<file path="config.mk">
export PLATFORM = ihp-sg13g2
export DESIGN_NAME = quad_count_ctrl
export DESIGN_NICKNAME = d
export VERILOG_FILES = /design/src/rtl/quad_count_ctrl.sv
export SDC_FILE = /design/constraint.sdc
export NUM_CORES = 1
export LEC_CHECK = 0
export ABC_AREA = 1
export BUFFER_PORTS_ARGS = -buffer_cell sg13g2_buf_2
export CAP_MARGIN = 15
export CORE_AREA = 20 20 83 86
export CTS_BUF_LIST = sg13g2_buf_4
export DETAILED_ROUTE_END_ITERATION = 8
export DIE_AREA = 0 0 103 106
export PLACE_DENSITY = 0.8
export SETUP_SLACK_MARGIN = 0.3
export SLEW_MARGIN = 20
export SYNTH_ARGS = -nofsm -noshare
export SYNTH_HDL_FRONTEND = slang
export SYNTH_SLANG_ARGS = --single-unit
</file>
<file path="constraint.sdc">
create_clock -name clk -period 1.1 [get_ports clk]
set_clock_uncertainty 0.1 [all_clocks]
set_input_delay 0.165 -clock clk [delete_from_list [all_inputs] [get_ports clk]]
set_output_delay 0.165 -clock clk [all_outputs]
set_load 0.005 [all_outputs]
</file>
<file path="src/rtl/quad_count_ctrl.sv">
// quad_count_ctrl
// Decodes a two-phase quadrature encoder into step commands for an external
// up/down counter. The controller drives the counter's direction, count
// enable and parallel-load pins, and keeps sticky fault flags.
//
// Parameters
//   DATA_WIDTH  width of the preset / parallel-data path
//   SYNC_STAGES synchronizer depth on A and B (>= 2)
//   FILTER_LEN  consecutive equal samples needed to accept a new phase state
//   WRAP_EN     1 = ignore TC, 0 = suppress same-direction steps while TC=1
//
// Ports
//   clk, MR_n         clock (rising edge), async active-low master reset
//   A, B              raw quadrature phases (asynchronous to clk)
//   LOAD_n, PRESET    synchronous preset request and its value
//   TC                terminal count returned by the counter
//   FLAG_CLR          synchronous clear of ERR/OVF/LOST
//   U_D, CE_n         direction (1 = up) and active-low count enable pulse
//   PE_n, P           active-low parallel-load enable and parallel data
//   ERR, OVF, LOST    sticky illegal-jump, suppressed-step, load-dropped flags
module quad_count_ctrl #(
  parameter int DATA_WIDTH  = 8,
  parameter int SYNC_STAGES = 2,
  parameter int FILTER_LEN  = 3,
  parameter int WRAP_EN     = 0
) (
  input  logic                  clk,
  input  logic                  MR_n,
  input  logic                  A,
  input  logic                  B,
  input  logic                  LOAD_n,
  input  logic [DATA_WIDTH-1:0] PRESET,
  input  logic                  TC,
  input  logic                  FLAG_CLR,
  output logic                  U_D,
  output logic                  CE_n,
  output logic                  PE_n,
  output logic [DATA_WIDTH-1:0] P,
  output logic                  ERR,
  output logic                  OVF,
  output logic                  LOST
);

  localparam int CNT_W = $clog2(FILTER_LEN + 1);

  typedef enum logic {INIT, TRACK} state_t;

  state_t state_q, state_d;

  logic [SYNC_STAGES-1:0] a_sync, b_sync;
  logic [1:0]             sync_ab;
  logic [1:0]             acc_q, cand_q;
  logic [CNT_W-1:0]       cnt_q, cnt_next;
  logic                   differs, accept;

  logic step_evt, step_up, err_evt;
  logic step_pend_q, step_dir_q, err_pend_q;
  logic load_req, tc_block, step_go;
  logic err_set, ovf_set, lost_set;

  assign sync_ab = {a_sync[SYNC_STAGES-1], b_sync[SYNC_STAGES-1]};

  // Metastability guard: both phases shift through their own flop chain and
  // nothing downstream looks at A or B directly.
  always_ff @(posedge clk or negedge MR_n) begin
    if (!MR_n) begin
      a_sync <= '0;
      b_sync <= '0;
    end else begin
      a_sync <= {a_sync[SYNC_STAGES-2:0], A};
      b_sync <= {b_sync[SYNC_STAGES-2:0], B};
    end
  end

  // Glitch filter: count consecutive identical samples that differ from the
  // accepted state. In INIT the comparison against the accepted state is
  // bypassed so the very first stable value gets adopted even if it happens
  // to equal the cleared accepted state.
  always_comb begin
    differs  = (state_q == INIT) || (sync_ab != acc_q);
    cnt_next = CNT_W'(1);
    if (cnt_q != '0 && sync_ab == cand_q) begin
      cnt_next = cnt_q + CNT_W'(1);
    end
    accept = differs && (cnt_next == CNT_W'(FILTER_LEN));
  end

  // Filter state: a sample that matches the accepted state, or a change of
  // candidate, restarts the count so short pulses never accumulate.
  always_ff @(posedge clk or negedge MR_n) begin
    if (!MR_n) begin
      acc_q  <= '0;
      cand_q <= '0;
      cnt_q  <= '0;
    end else if (!differs) begin
      cnt_q <= '0;
    end else if (accept) begin
      acc_q <= sync_ab;
      cnt_q <= '0;
    end else begin
      cand_q <= sync_ab;
      cnt_q  <= cnt_next;
    end
  end

  // FSM state register.
  always_ff @(posedge clk or negedge MR_n) begin
    if (!MR_n) begin
      state_q <= INIT;
    end else begin
      state_q <= state_d;
    end
  end

  // Next-state and transition decode. The phase sequence 00,01,11,10 is a
  // Gray code, so a single-bit change is a step whose direction follows the
  // sequence and a two-bit change is an illegal jump.
  always_comb begin
    state_d  = state_q;
    step_evt = 1'b0;
    step_up  = 1'b0;
    err_evt  = 1'b0;
    if (accept) begin
      case (state_q)
        INIT: state_d = TRACK;
        TRACK: begin
          case ({acc_q, sync_ab})
            4'b00_01, 4'b01_11, 4'b11_10, 4'b10_00: begin
              step_evt = 1'b1;
              step_up  = 1'b1;
            end
            4'b01_00, 4'b11_01, 4'b10_11, 4'b00_10: begin
              step_evt = 1'b1;
            end
            default: err_evt = 1'b1;
          endcase
        end
        default: state_d = INIT;
      endcase
    end
  end

  // Hold the decoded event for one cycle so the counter sees it in the cycle
  // after acceptance, lined up with the load/TC arbitration below.
  always_ff @(posedge clk or negedge MR_n) begin
    if (!MR_n) begin
      step_pend_q <= 1'b0;
      step_dir_q  <= 1'b1;
      err_pend_q  <= 1'b0;
    end else begin
      step_pend_q <= step_evt;
      step_dir_q  <= step_up;
      err_pend_q  <= err_evt;
    end
  end

  // Arbitration: a load wins over a step (step lost), otherwise a step into
  // the terminal count in the same direction is suppressed unless wrapping
  // is allowed.
  always_comb begin
    load_req = !LOAD_n;
    tc_block = (WRAP_EN == 0) && TC && (step_dir_q == U_D);
    step_go  = step_pend_q && !load_req && !tc_block;
    lost_set = step_pend_q && load_req;
    ovf_set  = step_pend_q && !load_req && tc_block;
    err_set  = err_pend_q;
  end

  // Registered counter-side outputs. Every output comes straight from a flop
  // so reset forces them cleanly and an aborted step cannot glitch CE_n.
  always_ff @(posedge clk or negedge MR_n) begin
    if (!MR_n) begin
      U_D  <= 1'b1;
      CE_n <= 1'b1;
      PE_n <= 1'b1;
      P    <= '0;
    end else begin
      CE_n <= !step_go;
      PE_n <= !load_req;
      if (load_req) begin
        P <= PRESET;
      end
      if (step_pend_q && !load_req) begin
        U_D <= step_dir_q;
      end
    end
  end

  // Sticky flags: a setting event in the same cycle as FLAG_CLR wins.
  always_ff @(posedge clk or negedge MR_n) begin
    if (!MR_n) begin
      ERR  <= 1'b0;
      OVF  <= 1'b0;
      LOST <= 1'b0;
    end else begin
      if (err_set)       ERR <= 1'b1;
      else if (FLAG_CLR) ERR <= 1'b0;
      if (ovf_set)       OVF <= 1'b1;
      else if (FLAG_CLR) OVF <= 1'b0;
      if (lost_set)       LOST <= 1'b1;
      else if (FLAG_CLR)  LOST <= 1'b0;
    end
  end

endmodule

</file>
==> metrics.md, run 1 <==
| Metric | Value |
|---|---|
| Status | `finished clean` |
| CTS clock-pin slew for the worst setup and hold paths | `0.05 ns` |
| CP max stage cell | `dfrbpq_2` |
| First-pass GRT wire length | `5520 um` |
| Post-route setup slack | `0.0568 ns` |
| Synth top area share | `0.674` |
| Detail Route Antenna Nets | `0` |
| CP Capture Type | `register` |
| CTS Buffer Depth | `2` |
| Initial DRC count | `61` |
| DRC violations left | `0` |
| Fillers | `179` |
| # IOs | `29` |
| GRT overflow | `0` |
| RePlAce Congestion | `0.511` |
| RSZ-0062 raised after global routing | `yes` |
| Netlist cell types | `18` |
| Number of synthesis warnings | `1` |
| Port buffer count | `28` |
| CP most frequent cell | `buf_1` |
| Synth-to-layout area growth | `29.3%` |
| Syn_nets | `110` |
| Max-fanout violation count | `0` |
| Die area | `10900 um^2` |
| Worst-path fanout max | `4` |
| Num tapcells | `0` |
| Largest stage delay, worst path | `0.21 ns` |
| Worst Max-Slew Pin Slew | `0.231 ns` |
| Routed Metal2 length | `2060 um` |
| Post-Synthesis Cells | `95` |
| Largest net degree at the start of global routing | `9` |
| Main area contributors after synthesis | `dfrbpq_1 (67%), mux2_1 (7.1%), nand2_1 (5.4%)` |
| Clk root buf | `buf_4` |
| Drt pass-1 iters | `4` |
| IR drop worst, VDD | `8710 uV` |
| Max frequency | `959 MHz` |
| Metal3 wire length | `1410 um` |
| Number of synthesized register bits | `28` |
| Clock sink count | `28` |
| Vias in the first global route | `869` |
| Register area share after synthesis | `0.674` |
| Startpoint types | `register` |
| Synthesized cell area | `2030 um^2` |
| Most frequent cells in the layout | `buf_2 (28), buf_1 (25), dfrbpq_1 (21), nand2_1 (15), inv_1 (10)` |
| WL final | `3600 um` |
| Hpwl dp | `2480 um` |
| Post-synth top area cell | `dfrbpq_1` |
| Cell Pwr Density | `1050 nW/um^2` |
| Final Hold Viols | `0` |
| Max-cap violations | `0` |
| Tmin final | `1.04 ns` |
| Final setup vio count | `0` |
| Worst EP arrival | `1.02 ns` |
| Die width | `103 um` |
| Number of buffers created by CTS | `5` |
| Slew headroom | `0.908` |
| Gr usage total | `0.0473` |
| Setup TNS | `0 ns` |
| Wire length per cell | `22.8 um` |
| DP Area | `2310 um^2` |
| ANT cells | `0` |
| Via count | `864` |
| Register area | `1380 um^2` |
| Hold slack | `0.0477 ns` |
| Setup CP Type | `register to register` |
| Crit-path cells | `xnor2_1 > nand2_2 > nor2b_2 > buf_1 > nand3_1 > buf_1 > nand2b_1` |
| CTS tree | `built` |
| HP Class | `primary input to register` |
| Via density | `5.47` |
| Htree depth | `2` |
| Ratio of cells with drive above 1 in the final layout | `0.329` |
| Clock latency on the worst-skew pair | `0.19 ns` |
| Metal4 WL post-DR | `128 um` |
| Worst Path Required | `1.08 ns` |
| Pleak | `87.6 nW` |
| Initial antenna violation count | `0` |
| Syn_area_per_cell | `21.4 um^2` |
| Most common cell after layout, fill and taps aside | `buf_2` |
| Die Y-Extent | `106 um` |
| Finished Core Util | `0.697` |
| Area of the multi-input gates | `615 um^2` |
| Starting Density | `0.539` |
| Final nets | `172` |
| Final Cycle Share | `0.948` |
| Max-slew violations | `0` |
| Prevailing post-synth register cell | `dfrbpq_1` |
| Row cnt | `16` |
| Core Region | `3770 um^2` |
| Post-Layout Inst Area | `2630 um^2` |
| Worst slack, placed | `0.0737 ns` |
## where the power goes
group,switching (mW),internal (mW)
Sequential,0.0998,1.64
Combinational,0.308,0.336
Clock,0.199,0.176
## per-layer routing
metal   track usage  part of all wire  vias up
Metal5            0                 0        -
Metal4            0             0.036        0
Metal3       0.0629              0.39       33
Metal2        0.138              0.57      382
Metal1            -                 -      449
## area by class of cell
type,instances,share of cell area
Clock buffer,5,0.0276
Clock inverter,3,0.00621
Inverter,10,0.0228
Multi-Input combinational cell,56,0.234
Sequential cell,28,0.526
Timing Repair Buffer,56,0.183
## synthesized netlist by cell type (2+ instances only)
| master | number |
|---|---|
| a21oi_1 | 2 |
| inv_1 | 10 |
| nand2b_1 | 3 |
| xor2_1 | 2 |
| xnor2_1 | 5 |
| dfrbpq_1 | 28 |
| nand2_1 | 15 |
| mux2_1 | 8 |
| o21ai_1 | 5 |
| nor2_1 | 4 |
| nand2_2 | 3 |
| nand3_1 | 4 |
## critical path, delay by kind of cell, from the launching register on
family,cells,cell delay [ns]
xor+xnor,1,0.13
buf+inv,2,0.19
flops,1,0.21
simple gates,4,0.31
## logic make-up (layout without fill, tap and decap cells)
logic type                after synthesis  after routing  synth area share
and+or+nand+nor                        33             33             0.136
xor gates and xnor gates                7              7            0.0500
DFF                                    28             28             0.674
AOI/OAI and AO/OA                       8              8            0.0375
buffers and inverters                  11             74            0.0312
muxes                                   8              8            0.0714
## final timing paths
path / slack (ns) / cells after the start / to / start
worst max-delay path: 0.06 / 7 / state_q / b_sync[1]
worst min-delay path: 0.05 / 2 / OVF / FLAG_CLR
worst max register to register: 0.06 / 7 / state_q / b_sync[1]
worst min register to register: 0.10 / 0 / a_sync[1] / a_sync[0]
max in group asynchronous: 0.48 / 2 / a_sync[0] / MR_n
min in group asynchronous: 0.11 / 1 / P[0] / MR_n
## state kept, by name, summed over array words and instances, names as in the netlist
signal and cells:
CE_n 1, ERR 1, LOST 1, OVF 1
P 8, PE_n 1, U_D 1, a_sync 2
acc_q 2, b_sync 2, cand_q 2, cnt_q 2
err_pend_q 1, state_q 1, step_dir_q 1, step_pend_q 1
## what timing repair did
item / in CTS / in global routing
gates cloned: 0 / 0
hold buffers: 2 / 0
hold endpoints to repair: 2 / 0
resized for setup: 3 / 7
pin swaps: 9 / 12
endpoints found under the setup margin: 10 / 12
setup buffers: 14 / 8
## metrics by stage
| stage | std cells | power (mW) |
|---|---|---|
| finish | 158 | 2.76 |
| global route | 158 | 2.88 |
| CTS | 150 | 2.68 |
| detailed placement | 126 | 2.19 |
| global placement | 126 | 2.16 |
| floorplan | 95 | 2.03 |
No activity file was read; power rests on OpenSTA's default activity.
==> run 2: changes to the inputs <==
- CORE_AREA: 20 20 83 86 -> unset
- CORE_MARGIN: unset -> 20
- CORE_UTILIZATION: unset -> 45
- DIE_AREA: 0 0 103 106 -> unset
- PLACE_DENSITY: 0.8 -> 0.71
==> metrics.md, run 2 (synthesis results as in run 1) <==
| Metric | Value |
|---|---|
| CTS Buffer Depth | `2 (unchanged)` |
| WL final | `3200 um (-11%)` |
| Int Power | `2.13 mW (-1.1%)` |
| Setup CP Type | `register to register` |
| Ratio of cells with drive above 1 in the final layout | `0.316 (-0.0130)` |
| Final nets | `169 (-1.7%)` |
| Hold_sp | `FLAG_CLR` |
| GRT overflow | `0 (unchanged)` |
| Clock sink count | `28 (unchanged)` |
| R2r setup slk | `0.10 ns (+0.04 ns)` |
| Port buffer count | `28 (unchanged)` |
| WHS Endpoint | `OVF` |
| CTS clock-pin slew for the worst setup and hold paths | `0.05 ns (about the same)` |
| # IOs | `29 (unchanged)` |
| RePlAce Congestion | `0.474 (-7.3%)` |
| Max FFs per register | `8 (unchanged)` |
| WHS Path Cells | `2 (unchanged)` |
| CP Capture Type | `register` |
| Final Hold Viols | `0 (unchanged)` |
| Startpoint types | `register` |
| Largest net degree at the start of global routing | `9 (unchanged)` |
| Worst EP arrival | `0.97 ns (-0.05 ns)` |
| Max frequency | `1000 MHz (+4.3%)` |
| Worst Path Required | `1.07 ns (about the same)` |
| Worst Max-Slew Pin Slew | `0.215 ns (-0.0166 ns)` |
| Core Region | `4290 um^2 (+14%)` |
| Most common cell after layout, fill and taps aside | `buf_2` |
| Hpwl dp | `2270 um (-8.5%)` |
| Max-slew violations | `0 (unchanged)` |
| Reg2reg end | `err_pend_q` |
| Drt pass-1 iters | `4 (unchanged)` |
| First-pass GRT wire length | `4740 um (-14%)` |
| Slew headroom | `0.914 (+0.00660)` |
| Fillers | `222 (+24%)` |
| Max-fanout violation count | `0 (unchanged)` |
| Gr usage total | `0.0390 (-0.00832)` |
| Cell Pwr Density | `1040 nW/um^2 (-0.87%)` |
| Htree depth | `2 (unchanged)` |
| Die Y-Extent | `107 um (+1.2%)` |
| Worst-path fanout max | `4 (unchanged)` |
| IR drop worst, VDD | `6240 uV (-28%)` |
| Tmin final | `1.00 ns (-0.0434 ns)` |
| Share of power burned in registers | `0.635 (+0.005)` |
| ANT cells | `0 (unchanged)` |
| Hold slack | `0.0226 ns (-0.0251 ns)` |
| Via count | `790 (-8.6%)` |
| Vias in the first global route | `808 (-7.0%)` |
| Die area | `11500 um^2 (+5.3%)` |
| Most frequent cells in the layout | `buf_2 (30), dfrbpq_1 (22), buf_1 (20), nand2_1 (15), inv_1 (12)` |
| Worst r2r src | `a_sync[1]` |
| Sw frac | `0.212 (-0.00841)` |
| Wire length per cell | `20.6 um (-9.4%)` |
| Initial DRC count | `33 (-46%)` |
| Setup TNS | `0 ns (unchanged)` |
| Number of buffers created by CTS | `5 (unchanged)` |
| Synth-to-layout area growth | `27.7%` |
| R2r worst-path depth | `7 (unchanged)` |
| CTS tree | `built` |
| DRC violations left | `0 (unchanged)` |
| Starting Density | `0.474 (-0.0645)` |
| Pleak | `121 nW (+38%)` |
| Die width | `107 um (+4.1%)` |
| HP Class | `primary input to register` |
| Final Cycle Share | `0.909 (-0.0395)` |
| Initial antenna violation count | `0 (unchanged)` |
| Status | `finished clean` |
| Clock latency on the worst-skew pair | `0.19 ns (about the same)` |
| RSZ-0062 raised after global routing | `yes` |
| Final setup vio count | `0 (unchanged)` |
| Num tapcells | `0 (unchanged)` |
| Clk root buf | `buf_4` |
| Top reg by flops | `P` |
| P_sw | `0.572 mW (-5.8%)` |
| Clock power frac | `0.140 (+0.004)` |
| Max-cap violations | `0 (unchanged)` |
| Detail Route Antenna Nets | `0 (unchanged)` |
| Row cnt | `17 (+1)` |
| Via density | `5.10 (-6.8%)` |
| Gate power share | `0.226 (-0.008)` |
-- run 2: cell types whose count changed in the layout (fill, tap and decap cells not counted), sizes merged --
cell,before,now
buf,59,56
-- run 2: critical path: stages (launching register included) --
cell and delay [ns]:
dfrbpq_2 0.21, xnor2_1 0.12, nand3_1 0.07, buf_4 0.11, nand2_2 0.07, nor2_2 0.10, nand2_2 0.07, nor2_1 0.05
-- run 2: what timing repair did --
item | in CTS | in global routing
hold buffers | 2 | 0
setup buffers | 11 | 7
setup endpoints to repair | 10 | 11
endpoints found under the hold margin | 2 | 0
pin swaps | 7 | 5
resized for setup | 1 | 5
-- run 2: worst max path at each step --
stage,startpoint,to,slack (ns),cells past startpoint
finish,a_sync[1],err_pend_q,0.10,7
global route,a_sync[1],err_pend_q,0.02,7
CTS,b_sync[1],err_pend_q,0.13,7
detailed placement,cnt_q[0],err_pend_q,0.09,8
global placement,cnt_q[0],err_pend_q,0.10,8
floorplan,a_sync[1],err_pend_q,0.19,6
-- run 2: per-stage QoR --
step           cells   util  power (mW)  worst slack [ns]  cell area, um^2
2_1_floorplan     95      -        2.03             0.189             2040
3_3_place_gp     127  0.542        2.17             0.102             2320
3_5_place_dp     127  0.542        2.18            0.0904             2320
4_1_cts          148  0.591        2.64             0.133             2530
5_1_grt          155  0.606        2.83            0.0187             2600
6_report         155  0.606        2.70             0.100             2600
-- run 2: area by class of cell --
| cell class | count | area (um^2) | area share |
|---|---|---|---|
| timing repair buffer | 53 | 464 | 0.179 |
| sequential | 28 | 1380 | 0.532 |
| clock buffer | 5 | 72.6 | 0.0279 |
| inverter | 10 | 56.2 | 0.0216 |
| clock inverter | 3 | 16.3 | 0.00628 |
| multi-input combinational | 56 | 606 | 0.233 |
-- run 2: power groups by stage --
stage                     Combinational [mW]  Sequential, mW  Clock, mW
final                                  0.609            1.71      0.377
after global routing                   0.672            1.73      0.428
after CTS                              0.538            1.71      0.392
after detailed placement               0.448            1.73          0
after global placement                 0.440            1.73          0
after floorplan                        0.317            1.71          0
-- run 2: per-layer routing --
metal,wire [um],up-vias,track usage,part of all wire
Metal1,-,445,-,-
Metal2,1930,335,0.101,0.60
Metal3,1240,10,0.0605,0.39
Metal4,27,0,0,0.0084
Metal5,0,-,0,0
==> run 3: changes to the inputs <==
- MAX_ROUTING_LAYER: unset -> Metal4
- RECOVER_POWER: unset -> 50
- SETUP_SLACK_MARGIN: 0.3 -> 0.5
==> metrics.md, run 3 (synthesis results as in run 1) <==
| Metric | Value |
|---|---|
| Status | `finished clean` |
| Max FFs per register | `8 (unchanged)` |
| Largest net degree at the start of global routing | `9 (unchanged)` |
| Metal4 WL post-DR | `211 um (+680%)` |
| Sw frac | `0.226 (+0.0137)` |
| Final Cycle Share | `0.917 (+0.00838)` |
| Post-Layout Inst Area | `2690 um^2 (+3.4%)` |
| RSZ-0062 raised after global routing | `yes` |
| Initial DRC count | `80 (+140%)` |
| CTS tree | `built` |
| Row cnt | `17 (unchanged)` |
| Metal3 wire length | `1320 um (+6.3%)` |
| Gr usage total | `0.0634 (+0.0244)` |
| Clk root buf | `buf_4` |
| CTS clock-pin slew for the worst setup and hold paths | `0.05 ns (about the same)` |
| Initial antenna violation count | `0 (unchanged)` |
| Int Power | `2.16 mW (+1.4%)` |
| Die width | `107 um (unchanged)` |
| Post-route setup slack | `0.0910 ns (-0.00922 ns)` |
| Max-cap violations | `0 (unchanged)` |
| Max-slew violations | `0 (unchanged)` |
| Pleak | `116 nW (-3.8%)` |
| Hpwl dp | `2490 um (+9.7%)` |
| Via density | `5.31 (+4.2%)` |
| Tmin final | `1.01 ns (+0.00922 ns)` |
| Setup CP Type | `register to register` |
| WL final | `3710 um (+16%)` |
| First-pass GRT wire length | `5500 um (+16%)` |
| Startpoint types | `register` |
| Hold_sp | `FLAG_CLR` |
| Clock sink count | `28 (unchanged)` |
| Max frequency | `991 MHz (-0.91%)` |
| Num tapcells | `0 (unchanged)` |
| CP delay by family, top | `simple AND/OR/NAND/NOR gates` |
| Vias in the first global route | `871 (+7.8%)` |
| Detail Route Antenna Nets | `0 (unchanged)` |
| HP Class | `primary input to register` |
| DRC violations left | `0 (unchanged)` |
| Placed Cells | `127 (unchanged)` |
| GRT overflow | `0 (unchanged)` |
| ANT cells | `0 (unchanged)` |
| Number of buffers created by CTS | `5 (unchanged)` |
| Fillers | `222 (unchanged)` |
| # IOs | `29 (unchanged)` |
| Clock latency on the worst-skew pair | `0.19 ns (about the same)` |
| Port buffer count | `28 (unchanged)` |
| CP most frequent cell | `nand2_2` |
| Worst EP arrival | `0.97 ns (about the same)` |
| Fin cells | `163 (+5.2%)` |
| Die area | `11500 um^2 (unchanged)` |
| CP max stage cell | `dfrbpq_2` |
| Finished Core Util | `0.627 (+0.0207)` |
| CP Capture Type | `register` |
| WHS Endpoint | `LOST` |
| RePlAce Congestion | `0.618 (+31%)` |
| Worst slack, placed | `0.0730 ns (-0.0174 ns)` |
| Slew headroom | `0.913 (-0.00144)` |
| Worst-path fanout max | `4 (unchanged)` |
| Core Region | `4290 um^2 (unchanged)` |
| Crit-path cells | `inv_2 > nand2b_1 > nand2_2 > nor2b_2 > nand2_2 > nor2_2 > nand3_1` |
| Final Hold Viols | `0 (unchanged)` |
| Setup TNS | `0 ns (unchanged)` |
| P_sw | `0.628 mW (+9.9%)` |
| CTS Buffer Depth | `2 (unchanged)` |
| Wire length per cell | `22.7 um (+10%)` |
| Gate power share | `0.240 (+0.014)` |
| R2r worst-path depth | `7 (unchanged)` |
| Cell Pwr Density | `1040 nW/um^2 (-0.23%)` |
| Max layer used | `Metal4` |
| Worst r2r src | `cnt_q[0]` |
| Clock power frac | `0.138 (-0.002)` |
| Via count | `866 (+9.6%)` |
| Drt pass-1 iters | `4 (unchanged)` |
| Overall Power | `2.79 mW (+3.2%)` |
| Final setup vio count | `0 (unchanged)` |
| Worst Path Required | `1.06 ns (about the same)` |
| Most common cell after layout, fill and taps aside | `buf_2` |
| Hold slack | `0.0313 ns (+0.00872 ns)` |
| Max-fanout violation count | `0 (unchanged)` |
| Synth-to-layout area growth | `32.1%` |
| Starting Density | `0.474 (unchanged)` |
| Reg2reg end | `step_dir_q` |
| WHS Path Cells | `2 (unchanged)` |
| Die Y-Extent | `107 um (unchanged)` |
| CP Buf/Inv Count | `1 (unchanged)` |
| Ratio of cells with drive above 1 in the final layout | `0.362 (+0.0458)` |
| Routed Metal2 length | `2180 um (+13%)` |
| Htree depth | `2 (unchanged)` |
| Top reg by flops | `P` |
| Worst Max-Slew Pin Slew | `0.218 ns (+0.00361 ns)` |
| R2r setup slk | `0.09 ns (about the same)` |
| Final nets | `177 (+4.7%)` |
| DP Area | `2350 um^2 (+1.0%)` |
| IR drop worst, VDD | `8670 uV (+39%)` |
| Most frequent cells in the layout | `buf_2 (30), buf_1 (28), dfrbpq_1 (19), nand2_1 (13), inv_1 (10)` |
| Largest stage delay, worst path | `0.21 ns (about the same)` |
| Share of power burned in registers | `0.622 (-0.013)` |
-- run 3: changes by cell type in the layout (fill, tap and decap cells not counted) --
cell      change
inv_1         -2
buf_1         +8
dfrbpq_1      -3
inv_2         +2
nand2_1       -2
nor2_1        -1
a21oi_2       +2
nand2_2       +2
dfrbpq_2      +3
a21oi_1       -2
nor2_2        +1
-- run 3: power groups by stage --
stage	combinational, mW	clock (mW)	sequential, mW
final	0.668	0.384	1.73
after global placement	0.441	0	1.73
after detailed placement	0.460	0	1.74
after global routing	0.736	0.428	1.75
after CTS	0.561	0.398	1.72
after floorplan	0.324	0	1.72
-- run 3: cell type report --
cell class | count | area (um^2) | area share
Clock buffer | 5 | 72.6 | 0.0270
Clock inverter | 3 | 16.3 | 0.00608
Inverter | 10 | 59.9 | 0.0223
Multi-Input combinational cell | 56 | 628 | 0.234
Sequential cell | 28 | 1390 | 0.517
Timing Repair Buffer | 61 | 523 | 0.194
-- run 3: repair_timing --
item,4_1_cts,5_1_grt
setup endpoints to repair,37,28
endpoints found under the hold margin,2,2
setup buffers,19,7
pin swaps,6,8
gates resized for setup,5,14
-- run 3: layer usage --
layer / up-vias / global-route usage
Metal1: 464 / -
Metal2: 369 / 0.122
Metal3: 33 / 0.0650
Metal4: 0 / 0.00261
Metal5: - / -
-- run 3: how the worst max path moves through the flow --
stage,startpoint,endpoint,cells past startpoint
2_1_floorplan,a_sync[1],err_pend_q,6
6_report,cnt_q[0],step_dir_q,7
3_5_place_dp,cnt_q[0],err_pend_q,8
4_1_cts,b_sync[1],err_pend_q,7
5_1_grt,cnt_q[0],err_pend_q,8
3_3_place_gp,b_sync[1],step_pend_q,7
-- run 3: worst reg2reg max path: cells and delay by family, from the launching register on --
kind	cells	stage delay, ns
DFF	1	0.21
buffers and inverters	1	0.06
and+or+nand+nor	6	0.50
